==> config.mk <==
export PLATFORM = asap7
export DESIGN_NAME = strip_y_lut
export DESIGN_NICKNAME = d
export VERILOG_FILES = /design/src/rtl/strip_y_lut.sv
export SDC_FILE = /design/constraint.sdc
export NUM_CORES = 1
export LEC_CHECK = 0
export BUFFER_PORTS_ARGS = -buffer_cell BUFx2_ASAP7_75t_R
export CORE_MARGIN = 3
export CORE_UTILIZATION = 40
export CORNER = TC
export DETAILED_ROUTE_END_ITERATION = 12
export SLEW_MARGIN = 30
export SYNTH_ARGS = -nofsm -noshare
export SYNTH_HDL_FRONTEND = slang
export SYNTH_SLANG_ARGS = --single-unit
export TNS_END_PERCENT = 20
==> constraint.sdc <==
# times in ps, capacitances in fF
create_clock -name clk_i -period 505 [get_ports clk_i]
set_input_delay 101 -clock clk_i [delete_from_list [all_inputs] [get_ports clk_i]]
set_output_delay 101 -clock clk_i [all_outputs]
set_load 3 [all_outputs]
==> src/rtl/strip_y_lut.sv <==
// Programmable strip-ID -> bottom-y table: heights loaded once, lookups served.
// Optional STRIP_Y_TOP_EN adds res_top_o (exclusive top y) per lookup.
module strip_y_lut #(
   parameter int NUM_STRIPS = 13,
   parameter int ID_W       = 4,
   parameter int H_W        = 5,
   parameter int Y_W        = 8,
   parameter int ARRAY_H    = 128
) (
   input  logic            clk_i,
   input  logic            rst_n_i,
   input  logic            clr_i,
   input  logic            cfg_valid_i,
   output logic            cfg_ready_o,
   input  logic [H_W-1:0]  cfg_height_i,
   input  logic            cfg_last_i,
   input  logic            lkp_valid_i,
   output logic            lkp_ready_o,
   input  logic [ID_W-1:0] lkp_id_i,
   output logic            res_valid_o,
   input  logic            res_ready_i,
   output logic [Y_W-1:0]  res_y_o,
   output logic            res_err_o,
`ifdef STRIP_Y_TOP_EN
   output logic [Y_W:0]    res_top_o,
`endif
   output logic            table_rdy_o,
   output logic [ID_W-1:0] count_o,
   output logic            overflow_o
);

   localparam int DEPTH = 2**ID_W;

   typedef enum logic [1:0] {EMPTY, LOAD, READY} state_t;

   state_t           state, state_n;
   logic             en;
   logic [ID_W-1:0]  count;
   logic [ID_W-1:0]  slot;
   logic [Y_W:0]     base;
   logic [Y_W:0]     base_n;
   logic [Y_W-1:0]   ytab [DEPTH];
   logic [DEPTH-1:0] vtab;
   logic             ovf;
   logic             cfg_fire;
   logic             lkp_fire;
   logic             last_slot;
   logic             fits;
   logic             lkp_err;
`ifdef STRIP_Y_TOP_EN
   logic [H_W-1:0]   htab [DEPTH];
   logic [Y_W:0]     top_n;
`endif

   assign slot      = count + 1'b1;
   assign last_slot = (slot == ID_W'(NUM_STRIPS));
   assign base_n    = base + (Y_W+1)'(cfg_height_i);
   assign fits      = (base_n <= (Y_W+1)'(ARRAY_H));

   assign cfg_ready_o = en && (state != READY) && !clr_i;
   assign lkp_ready_o = en && (state == READY) && !clr_i &&
                        (!res_valid_o || res_ready_i);
   assign cfg_fire    = cfg_valid_i && cfg_ready_o;
   assign lkp_fire    = lkp_valid_i && lkp_ready_o;

   assign lkp_err = (lkp_id_i == '0) || (lkp_id_i > count) ||
                    !vtab[lkp_id_i];
`ifdef STRIP_Y_TOP_EN
   assign top_n = {1'b0, ytab[lkp_id_i]} + (Y_W+1)'(htab[lkp_id_i]);
`endif

   assign table_rdy_o = (state == READY);
   assign count_o     = count;
   assign overflow_o  = ovf;

   // Next-state: load ends on a last beat or when the table fills.
   always_comb begin
      state_n = state;
      if (clr_i) begin
         state_n = EMPTY;
      end else begin
         case (state)
            EMPTY, LOAD:
               if (cfg_fire)
                  state_n = (cfg_last_i || last_slot) ? READY : LOAD;
            default: state_n = state;
         endcase
      end
   end

   // State, prefix-sum base, strip count and sticky overflow.
   always_ff @(posedge clk_i or negedge rst_n_i) begin
      if (!rst_n_i) begin
         state <= EMPTY;
         en    <= 1'b0;
         count <= '0;
         base  <= '0;
         ovf   <= 1'b0;
      end else begin
         state <= state_n;
         en    <= 1'b1;
         if (clr_i) begin
            count <= '0;
            base  <= '0;
            ovf   <= 1'b0;
         end else if (cfg_fire) begin
            count <= slot;
            base  <= base_n;
            if (!fits)
               ovf <= 1'b1;
         end
      end
   end

   // Table write: entry y is the base before this strip is added.
   always_ff @(posedge clk_i or negedge rst_n_i) begin
      if (!rst_n_i) begin
         vtab <= '0;
         for (int i = 0; i < DEPTH; i++) begin
            ytab[i] <= '0;
`ifdef STRIP_Y_TOP_EN
            htab[i] <= '0;
`endif
         end
      end else if (clr_i) begin
         vtab <= '0;
         for (int i = 0; i < DEPTH; i++) begin
            ytab[i] <= '0;
`ifdef STRIP_Y_TOP_EN
            htab[i] <= '0;
`endif
         end
      end else if (cfg_fire) begin
         ytab[slot] <= base[Y_W-1:0];
         vtab[slot] <= fits;
`ifdef STRIP_Y_TOP_EN
         htab[slot] <= cfg_height_i;
`endif
      end
   end

   // Result register: loads on accept, holds under backpressure.
   always_ff @(posedge clk_i or negedge rst_n_i) begin
      if (!rst_n_i) begin
         res_valid_o <= 1'b0;
         res_y_o     <= '0;
         res_err_o   <= 1'b0;
`ifdef STRIP_Y_TOP_EN
         res_top_o   <= '0;
`endif
      end else if (clr_i) begin
         res_valid_o <= 1'b0;
      end else if (lkp_fire) begin
         res_valid_o <= 1'b1;
         res_err_o   <= lkp_err;
         res_y_o     <= lkp_err ? '0 : ytab[lkp_id_i];
`ifdef STRIP_Y_TOP_EN
         res_top_o   <= lkp_err ? '0 : top_n;
`endif
      end else if (res_ready_i) begin
         res_valid_o <= 1'b0;
      end
   end

endmodule

==> flow_summary_export.csv, run 1 <==
group,metric,value,unit
setup_path,reg2reg_setup_slack,74,ps
yosys,synth.top_cell.area_share,44.9,%
global_route,grt_first_pass_wirelength,5170,um
yosys,yosysMostFrequentCell,"OA211x2",
placement,placed_area,153,sq um
detailed_routing,dr.first_iter.drc_count,330,
outcome,status,"finished, final reports clean",
timing,finalSetupViolCount,0,
yosys,fraction_of_synthesis_flops_using_an_asynchronous_set_or_reset_pin,100,%
setup_path,path_cells,"INVx8 > OA22x2 > AOI22x1 > OR4x1 > AND2x4 > OR3x1 > OA221x2 > AO33x2",
final_layout,stdcell_area,158,sq um
detailed_routing,wirelength,3440,um
clock_network,cts-htree-levels,4,
setup_path,crit_cells,8,
setup_path,critical_path.endpoint_type,"flip-flop",
power_and_ir_drop,power_density,4600,nW/um^2
hold_path,min-delay-path-class,"input port to asynchronous set/reset pin",
power_and_ir_drop,leakagePower,117,nW
power_and_ir_drop,clock_power_share,47.3,%
clock_network,clock-root-buffer,"BUFx4",
power_and_ir_drop,power_switching,256,uW
global_route,globalRoute.totalOverflow,0,
clock_network,post-cts-setup-buffer-count,0,
yosys,warnings_synthesis,1,
setup_path,timing.critical_path.slowest_stage_cell,"DFFASRHQNx1",
yosys,ys_top_cells_by_area,"DFFASRHQNx1 (45%), OA211x2 (16%), NAND2x1 (11%), BUFx2 (4.7%), AO21x1 (3.9%)",
power_and_ir_drop,pwr-share-comb,18.1,%
clock_network,cts_hold_repair.buffers,0,
setup_path,startpoint_type,"flip-flop",
die,chipHeight,24.9,um
die,placement_rows,69,
detailed_routing,wl_m2,1400,um
setup_path,critical_path_buf_inv_count,1,
detailed_routing,m4_wirelength,338,um
yosys,avgSynthCellArea,0.139,sq um
timing,fin_ws,73.6,ps
detailed_routing,drtPass1Iterations,5,
clock_network,tritoncts,"built",
yosys,synth_cell_count_leaders,"OA211x2 (196), NAND2x1 (175), DFFASRHQNx1 (170), INVx1 (107), BUFx2 (92)",
setup_path,cell_type_group_with_the_largest_total_delay_on_the_critical_path,"compound AO/OA/AOI/OAI gates",
timing,whs,17.0,ps
setup_path,crit-reg2reg-launch,"base[2]",
placement,gp_routability_congestion,0.558,
final_layout,instances_no_fill,1331,
detailed_routing,num_vias,10361,
setup_path,critPathRequiredTime,583,ps
clock_network,clk-insertion-delay-late,88,ps
yosys,ys_dominant_reg_cell,"DFFASRHQNx1",
detailed_routing,vias_per_cell,7.78,
final_layout,fillerInstances,1806,
setup_path,critical_path.reg2reg.endpoint,"vtab[11]",
detailed_routing,drtAntennaViolNets,0,
setup_path,worst-endpoint-arrival,510,ps
yosys,yosysTopAreaCell,"DFFASRHQNx1",
yosys,synth.distinct_cells,41,
clock_network,clkTransAtPathRegs,17,ps
placement,dpl_cells,1298,
power_and_ir_drop,peakVddDrop,2120,uV
die,initial_core_util,40.7,%
detailed_routing,routed_wire_length_per_instance,2.58,um
power_and_ir_drop,power.sequential.fraction,34.6,%
setup_path,reg2regPathDepth,8,
die,ioPinCount,34,
yosys,ys_seq_elements,170,
timing,timing.final.crit_period,431,ps
global_route,globalRouteTotalUtil,6.57,%
final_layout,area_overhead_vs_synth,10.5,%
detailed_routing,drc_errors,0,
detailed_routing,detailroute.wirelength.m3,1630,um
clock_network,clkSinkCount,170,
setup_path,crit_path_end,"vtab[11]",
yosys,syn_inst,1032,
timing,maxSlewViolCount,0,
power_and_ir_drop,p_int,472,uW
final_layout,nets,1197,
setup_path,cp_slowest_stage_delay,101,ps
final_layout,fraction_of_layout_cells_with_a_size_suffix_above_1,30.3,%
clock_network,post_cts_resize_count,0,
die,coreArea,352,sq um
timing,slew_headroom,45.3,%
job,timing.max_cap.violations,0,
die,floorplan.die_area,622,sq um
timing,hold_viol,0,
yosys,post_synthesis_instance_area,143,sq um
timing,fin_setup_tns,0,ps
timing,clock_skew,6.89,ps
timing,min_period_over_period,85.4,%
clock_network,cts-root-to-sink-buffers,2,
die,die_w,24.9,um
power_and_ir_drop,power.switching_fraction,35.2,%
placement,hpwl_detailed,2230,um
clock_network,tritoncts.num_buffers,17,
setup_path,critPathMaxFanout,18,
setup_path,worstSetupPathType,"flip-flop to flip-flop",
placement,numPortBuffers,33,
placement,preCtsSetupSlack,39.3,ps
setup_path,critPathLaunch,"base[2]",
global_route,grt_max_degree,134,
timing,grt_setup_unrepaired,"false",
yosys,synth-seq-area-share,44.9,%
global_route,via_count_of_the_first_global_routing_pass,8724,
timing,tightestPinTransition,175,ps
final_layout,sequential_cell_area,64.4,sq um
timing,clock.fmax,2320,MHz
final_layout,multiInputGateArea,66.2,sq um
final_layout,antenna_cells_inserted,0,
## cell type report
cell class                      instances  share of cell area (%)
Tie cell                              171                    4.72
Inverter                              112                    3.22
Sequential cell                       170                    40.7
Tap cell                              138                    2.54
Timing Repair Buffer                   57                    3.69
Clock inverter                         11                   0.764
Clock buffer                           21                    2.62
Multi-Input combinational cell        651                    41.8
## layout by cell type (no fill, tap or decap), types with 2 or more instances in the layout
| cell | count |
|---|---|
| INVx1 | 106 |
| OR3x1 | 42 |
| AND4x1 | 7 |
| INVx4 | 4 |
| INVx3 | 5 |
| AO22x2 | 4 |
| INVx5 | 2 |
| XOR2x2 | 3 |
| OR5x1 | 4 |
| OA21x2 | 9 |
| OR2x2 | 10 |
| BUFx2 | 31 |
| AND3x1 | 25 |
| OR4x1 | 6 |
| NAND2x1 | 175 |
| OAI22x1 | 9 |
| BUFx3 | 19 |
| MAJx2 | 4 |
| INVx2 | 3 |
| BUFx24 | 3 |
| AOI21x1 | 4 |
| DFFASRHQNx1 | 170 |
| OA22x2 | 2 |
| NOR2x1 | 27 |
| AO32x1 | 4 |
| AO21x1 | 64 |
| XNOR2x2 | 6 |
| BUFx10 | 20 |
| AND2x2 | 23 |
| BUFx6f | 2 |
| OA211x2 | 196 |
| AO21x2 | 6 |
| TIEHIx1 | 171 |
| OAI21x1 | 9 |
| AND5x1 | 4 |
## worst min path at each step
stage | endpoint | slack, ps | cells past startpoint
floorplan | overflow_o | 55 | 1
detailed placement | res_y_o[5] | 57 | 1
finish | ytab[4] | 17 | 1
global route | ytab[14] | 13 | 1
global placement | res_y_o[5] | 57 | 1
CTS | ytab[4] | 15 | 1
## registers in the layout (all words and copies together), names as in the netlist
signal,count
en,1
overflow_o,1
res_y_o,8
ytab,128
count_o,4
vtab,15
state,2
base,9
res_err_o,1
res_valid_o,1
## stage by stage
stage               power [mW]  utilization, %
global route             0.753            45.0
global placement         0.387            43.1
finish                   0.729            45.0
detailed placement       0.390            43.4
floorplan                0.356               -
CTS                      0.731            44.9
## cells by family (layout without fill, tap and decap cells)
logic type	count (synthesis)	count (layout)	synth area share [%]
and+or+nand+nor	324	324	20.1
AOI/OAI and AO/OA	313	313	24.6
buffers and inverters	210	201	8.84
DFF	170	170	44.9
xor gates and xnor gates	9	9	1.01
adders and majority gates	5	5	0.508
other	1	171	0.0305
## layer usage
metal,track usage (%),up-vias,part of all wire [%]
M7,0,-,0
M6,0,0,0
M5,1.23,0,1.9
M4,1.65,47,9.8
M3,12.6,601,47
M2,16.5,6031,41
M1,-,3682,-
## power by group through the flow
stage	clock network, mW	registers, mW	logic (mW)
floorplan	0	0.254	0.101
global route	0.360	0.253	0.140
detailed placement	0	0.259	0.131
finish	0.344	0.252	0.132
CTS	0.347	0.252	0.132
global placement	0	0.258	0.129
(Power assumes the default switching activity.)
==> run 2: changes to the inputs <==
Settings changed: PLACE_DENSITY set to 0.56.
==> run 2 against run 1 <==
  * Sequential share of layout area grew 0.22 points
  * Maximum frequency shrank 2.5%
  * Flip-flop and latch count stayed put
  * Die area unchanged
  * Global-route usage is 0.24 points higher
  * Wire length is 3.1% higher
  * Final cell count is essentially flat
  * Combinational power about the same
  * Hold slack worse by 1.5 ps
  * Clock power decreased by 6.1%
  * Clock-buffer cell count is 4 higher
  * Register-to-register slack worse by 11 ps
  * Critical endpoint unchanged
==> flow_summary_export.csv, run 2 (synthesis gave the netlist of run 1 again) <==
group,metric,value,unit
detailed_routing,dr.first_iter.drc_count,328,
detailed_routing,routed_wire_length_per_instance,2.66,um
timing,clock_skew,6.38,ps
job,timing.max_cap.violations,0,
setup_path,crit-reg2reg-launch,"base[2]",
clock_network,clkSinkCount,170,
timing,timing.final.crit_period,442,ps
final_layout,antenna_cells_inserted,0,
setup_path,reg2regPathDepth,8,
placement,placed_area,152,sq um
global_route,grt_max_degree,100,
timing,slew_headroom,43.3,%
power_and_ir_drop,power_density,4480,nW/um^2
global_route,globalRouteTotalUtil,6.81,%
placement,gp_routability_congestion,0.566,
setup_path,path_cells,"INVx8 > OA22x2 > AOI22x1 > OR4x1 > AND2x4 > OR3x1 > OA221x2 > AO33x2",
clock_network,clkTransAtPathRegs,17,ps
clock_network,clk-insertion-delay-late,89,ps
detailed_routing,vias_per_cell,7.82,
final_layout,max_flop_register,"ytab",
detailed_routing,num_vias,10415,
placement,hpwl_detailed,2280,um
timing,min_period_over_period,87.6,%
power_and_ir_drop,leakagePower,116,nW
setup_path,critPathMaxFanout,18,
setup_path,reg2reg_setup_slack,63,ps
clock_network,post_cts_resize_count,0,
timing,tightestPinTransition,181,ps
final_layout,multiInputGateArea,66.2,sq um
clock_network,cts_hold_repair.buffers,0,
outcome,status,"finished, final reports clean",
power_and_ir_drop,peakVddDrop,1670,uV
detailed_routing,drc_errors,0,
die,initial_core_util,40.7,%
final_layout,layout_commonest_cell,"OA211x2",
clock_network,tritoncts.num_buffers,17,
timing,hold_viol,0,
clock_network,cts-root-to-sink-buffers,2,
setup_path,critPathRequiredTime,584,ps
global_route,grt_first_pass_wirelength,5290,um
clock_network,tritoncts,"built",
final_layout,mostFrequentLayoutCells,"OA211x2 (196), NAND2x1 (175), TIEHIx1 (171)",
hold_path,min-delay-path-class,"input port to asynchronous set/reset pin",
die,ioPinCount,34,
setup_path,startpoint_type,"flip-flop",
final_layout,fraction_of_layout_cells_with_a_size_suffix_above_1,30.4,%
detailed_routing,drtPass1Iterations,4,
setup_path,worst-endpoint-arrival,521,ps
timing,maxSlewViolCount,0,
setup_path,cp_slowest_stage_delay,107,ps
timing,grt_setup_unrepaired,"false",
die,placement_rows,69,
final_layout,sequential_cell_area,64.4,sq um
die,coreArea,352,sq um
die,die_w,24.9,um
timing,fin_ws,62.7,ps
final_layout,top_regs,"ytab (128), vtab (15), base (9)",
timing,clock.fmax,2260,MHz
setup_path,timing.critical_path.slowest_stage_cell,"DFFASRHQNx1",
placement,preCtsSetupSlack,38.3,ps
die,chipHeight,24.9,um
clock_network,post-cts-setup-buffer-count,0,
setup_path,critical_path.reg2reg.endpoint,"vtab[11]",
setup_path,worstSetupPathType,"flip-flop to flip-flop",
detailed_routing,wirelength,3550,um
setup_path,critical_path.endpoint_type,"flip-flop",
clock_network,clock-root-buffer,"BUFx4",
final_layout,nets,1199,
detailed_routing,drtAntennaViolNets,0,
placement,numPortBuffers,33,
global_route,globalRoute.totalOverflow,0,
timing,fin_setup_tns,0,ps
final_layout,fillerInstances,1816,
final_layout,stdcell_area,158,sq um
clock_network,cts-htree-levels,4,
die,floorplan.die_area,622,sq um
final_layout,max_ffs_per_register,128,
final_layout,area_overhead_vs_synth,9.93,%
timing,finalSetupViolCount,0,
global_route,via_count_of_the_first_global_routing_pass,8863,
-- run 2: cell count changes in the layout (fill, tap and decap cells not counted), sizes merged --
cell / change
BUF: +6
INV: -4
CKINVDC: -1
-- run 2: per-layer routing --
layer	global-route usage (%)	vias up	wire length, um
M4	1.77	57	335
M2	17.3	6043	1480
M6	0	0	0
M7	0	-	0
M1	-	3685	-
M3	12.8	628	1660
M5	1.36	2	71
-- run 2: how the worst max path moves through the flow --
| stage | from | to | slack, ps | cells after the start |
|---|---|---|---|---|
| 2_1_floorplan | base[0] | vtab[3] | 67 | 14 |
| 3_3_place_gp | cfg_height_i[0] | vtab[7] | 39 | 11 |
| 3_5_place_dp | cfg_height_i[0] | vtab[7] | 38 | 11 |
| 4_1_cts | base[2] | vtab[11] | 68 | 8 |
| 5_1_grt | base[2] | vtab[11] | 52 | 8 |
| 6_report | base[2] | vtab[11] | 63 | 8 |
-- run 2: area by class of cell --
cell class,instances,share of cell area [%]
tap,138,2.55
inverter,112,3.24
clock inverter,6,0.305
clock buffer,25,2.70
multi-input combinational,651,42.0
sequential,170,40.9
tie,171,4.74
timing repair buffer,59,3.56
-- run 2: metrics by stage --
stage | total power [mW] | utilization (%) | hold WS [ps] | std cells
after floorplan | 0.356 | - | 55.1 | 1202
after global placement | 0.389 | 43.2 | 57.1 | 1299
after detailed placement | 0.389 | 43.2 | 57.4 | 1299
after CTS | 0.711 | 44.6 | 27.7 | 1330
after global routing | 0.732 | 44.8 | 10.9 | 1332
final | 0.707 | 44.8 | 15.4 | 1332
-- run 2: worst max-delay path, delay by kind of cell, from the launching register on --
kind,cells,cell delay [ps]
flip-flops,1,107
AND/OR/NAND/NOR,3,113
buffers and inverters,1,34
AO/OA/AOI/OAI,4,170
-- run 2: power breakdown --
group | switching (mW) | internal (mW)
clock network | 0.150 | 0.173
logic | 0.0829 | 0.0490
registers | 0.0101 | 0.242
total | 0.243 | 0.463
==> run 3: changes to the inputs <==
Settings changed: ABC_AREA set to 1, CAP_MARGIN set to 10, GPL_TIMING_DRIVEN set to 0.
==> run 3 against run 2 <==
  * Global-route usage increased by 0.13 points
  * Wire length decreased by 3.6%
  * Critical path depth shrank 3
  * Flip-flop and latch count did not move
  * Non-clock buffer count up 40
  * Die area is 4.0% lower
  * Critical path type is now flip-flop to output pin
  * Via count fell by 5.7%
==> flow_summary_export.csv, run 3 <==
group,metric,value,unit
global_route,grt_first_pass_wirelength,5130,um
final_layout,nets,1207,
setup_path,critPathLaunch,"state[1]",
clock_network,post-cts-setup-buffer-count,0,
setup_path,critPathRequiredTime,404,ps
die,coreArea,332,sq um
setup_path,cp_slowest_stage_delay,67,ps
final_layout,max_ffs_per_register,128,
final_layout,area_overhead_vs_synth,14.2,%
detailed_routing,drtPass1Iterations,4,
final_layout,mostFrequentLayoutCells,"AO21x1 (183), INVx1 (176), TIEHIx1 (171)",
yosys,yosysMostFrequentCell,"AO21x1",
outcome,status,"finished, final reports clean",
global_route,globalRoute.totalOverflow,0,
die,die_w,24.4,um
die,initial_core_util,40.9,%
setup_path,critical_path_buf_inv_count,3,
clock_network,post_cts_resize_count,0,
hold_path,min-delay-path-class,"input port to asynchronous set/reset pin",
placement,preCtsSetupSlack,76.7,ps
clock_network,tritoncts.num_buffers,17,
detailed_routing,drc_errors,0,
yosys,ys_dominant_reg_cell,"DFFASRHQNx1",
yosys,yosysTopAreaCell,"DFFASRHQNx1",
die,floorplan.die_area,597,sq um
setup_path,worstSetupPathType,"flip-flop to output pin",
final_layout,max_flop_register,"ytab",
setup_path,critPathMaxFanout,10,
setup_path,startpoint_type,"flip-flop",
yosys,synth.top_cell.area_share,47.5,%
yosys,synth.distinct_cells,36,
setup_path,cell_type_group_with_the_largest_total_delay_on_the_critical_path,"buffers and inverters",
timing,tightestPinTransition,156,ps
yosys,warnings_synthesis,1,
clock_network,clk-insertion-delay-late,87,ps
yosys,synth-seq-area-share,47.5,%
die,placement_rows,67,
timing,grt_setup_unrepaired,"false",
detailed_routing,routed_wire_length_per_instance,2.56,um
final_layout,fillerInstances,1820,
power_and_ir_drop,peakVddDrop,1890,uV
final_layout,top_regs,"ytab (128), vtab (15), base (9)",
yosys,fraction_of_synthesis_flops_using_an_asynchronous_set_or_reset_pin,100,%
yosys,post_synthesis_instance_area,136,sq um
clock_network,clkSinkCount,170,
job,timing.max_cap.violations,0,
detailed_routing,num_vias,9826,
clock_network,cts_hold_repair.buffers,0,
placement,hpwl_detailed,2510,um
clock_network,cts-root-to-sink-buffers,2,
final_layout,antenna_cells_inserted,0,
detailed_routing,wirelength,3420,um
detailed_routing,drtAntennaViolNets,0,
global_route,grt_max_degree,65,
power_and_ir_drop,power_density,4540,nW/um^2
setup_path,crit_path_frequent_cell,"BUFx2",
timing,clock_skew,6.29,ps
yosys,ys_top_cells_by_area,"DFFASRHQNx1 (47%), AO21x1 (12%), AO22x1 (11%), INVx1 (5.7%), BUFx2 (3.1%)",
clock_network,clock-root-buffer,"BUFx4",
placement,gp_routability_congestion,0.549,
detailed_routing,dr.first_iter.drc_count,128,
power_and_ir_drop,leakagePower,100,nW
timing,timing.final.crit_period,398,ps
yosys,ys_seq_elements,170,
die,ioPinCount,34,
timing,hold_viol,0,
yosys,synth_cell_count_leaders,"AO21x1 (183), INVx1 (176), DFFASRHQNx1 (170), AO22x1 (113), BUFx2 (57)",
die,chipHeight,24.4,um
global_route,globalRouteTotalUtil,6.94,%
timing,clock.fmax,2510,MHz
timing,slew_headroom,51.1,%
setup_path,worst-endpoint-arrival,297,ps
setup_path,timing.critical_path.slowest_stage_cell,"DFFASRHQNx1",
yosys,avgSynthCellArea,0.140,sq um
clock_network,tritoncts,"built",
setup_path,crit-reg2reg-launch,"base[0]",
setup_path,critical_path.endpoint_type,"output pin",
timing,min_period_over_period,78.9,%
clock_network,cts-htree-levels,4,
final_layout,layout_commonest_cell,"AO21x1",
final_layout,sequential_cell_area,64.4,sq um
timing,maxSlewViolCount,0,
placement,numPortBuffers,30,
final_layout,fraction_of_layout_cells_with_a_size_suffix_above_1,16.0,%
detailed_routing,vias_per_cell,7.35,
timing,finalSetupViolCount,0,
final_layout,multiInputGateArea,57.7,sq um
timing,fin_setup_tns,0,ps
setup_path,path_cells,"INVx1 > NAND2x1 > AND3x4 > BUFx2 > BUFx2",
global_route,via_count_of_the_first_global_routing_pass,8737,
power_and_ir_drop,power.total,705,uW
timing,fin_ws,107,ps
clock_network,clkTransAtPathRegs,17,ps
yosys,syn_inst,969,
[run 3: path summary, 6_finish.rpt]
check	to	slack [ps]	depth (start not counted)
min reg2reg	overflow_o	57	1
max	cfg_ready_o	107	5
max in group asynchronous	ytab[37]	346	3
min in group clk_i	state[1]	39	3
max reg2reg	vtab[14]	111	14
min	ytab[87]	16	1
[run 3: per-layer routing]
metal | part of all wire, % | vias to the layer above | track usage (%) | wire length (um)
M1 | - | 3550 | - | -
M7 | 0 | - | 0 | 0
M6 | 0 | 0 | 0 | 0
M5 | 1.4 | 0 | 1.20 | 48
M4 | 8.2 | 36 | 1.79 | 281
M2 | 40 | 5737 | 16.3 | 1370
M3 | 50 | 503 | 14.2 | 1720
[run 3: where the power goes]
| part | internal, mW | switching (mW) |
|---|---|---|
| Sequential | 0.237 | 0.00793 |
| Combinational | 0.0486 | 0.0849 |
| Clock | 0.169 | 0.157 |
| Total | 0.455 | 0.250 |
[run 3: cell type report]
| type | count | area share, % |
|---|---|---|
| buffer | 67 | 3.47 |
| clock buffer | 23 | 2.60 |
| clock inverter | 9 | 0.507 |
| inverter | 185 | 5.33 |
| multi-input combinational | 546 | 37.2 |
| sequential | 170 | 41.5 |
| tap | 134 | 2.52 |
| tie | 171 | 4.82 |
| timing repair buffer | 32 | 2.04 |
[run 3: through the flow]
stage                     area (sq um)  hold slack [ps]  std cells  utilization, %
after floorplan                    143             54.7       1139               -
final                              155             16.5       1337            46.7
after detailed placement           150             56.5       1305            45.3
after global placement             149             57.0       1303            45.0
after global routing               155             13.3       1337            46.7
after CTS                          155             17.3       1337            46.7
[run 3: cell families after synthesis]
| family | after synthesis | synth area share, % |
|---|---|---|
| AO/OA/AOI/OAI | 380 | 30.4 |
| XOR/XNOR | 11 | 1.32 |
| adder cells (fa/ha/maj) | 2 | 0.247 |
| buffers and inverters | 252 | 10.0 |
| flip-flops | 170 | 47.5 |
| other | 1 | 0.0322 |
| AND/OR/NAND/NOR | 153 | 10.5 |
[run 3: worst register-to-register path: cells and delay by family, from the launching register on]
family	cells	stage delay (ps)
AO/OA/AOI/OAI	3	55
XOR/XNOR	1	31
adder cells (fa/ha/maj)	1	30
buffers and inverters	4	89
flip-flops	1	74
AND/OR/NAND/NOR	5	94
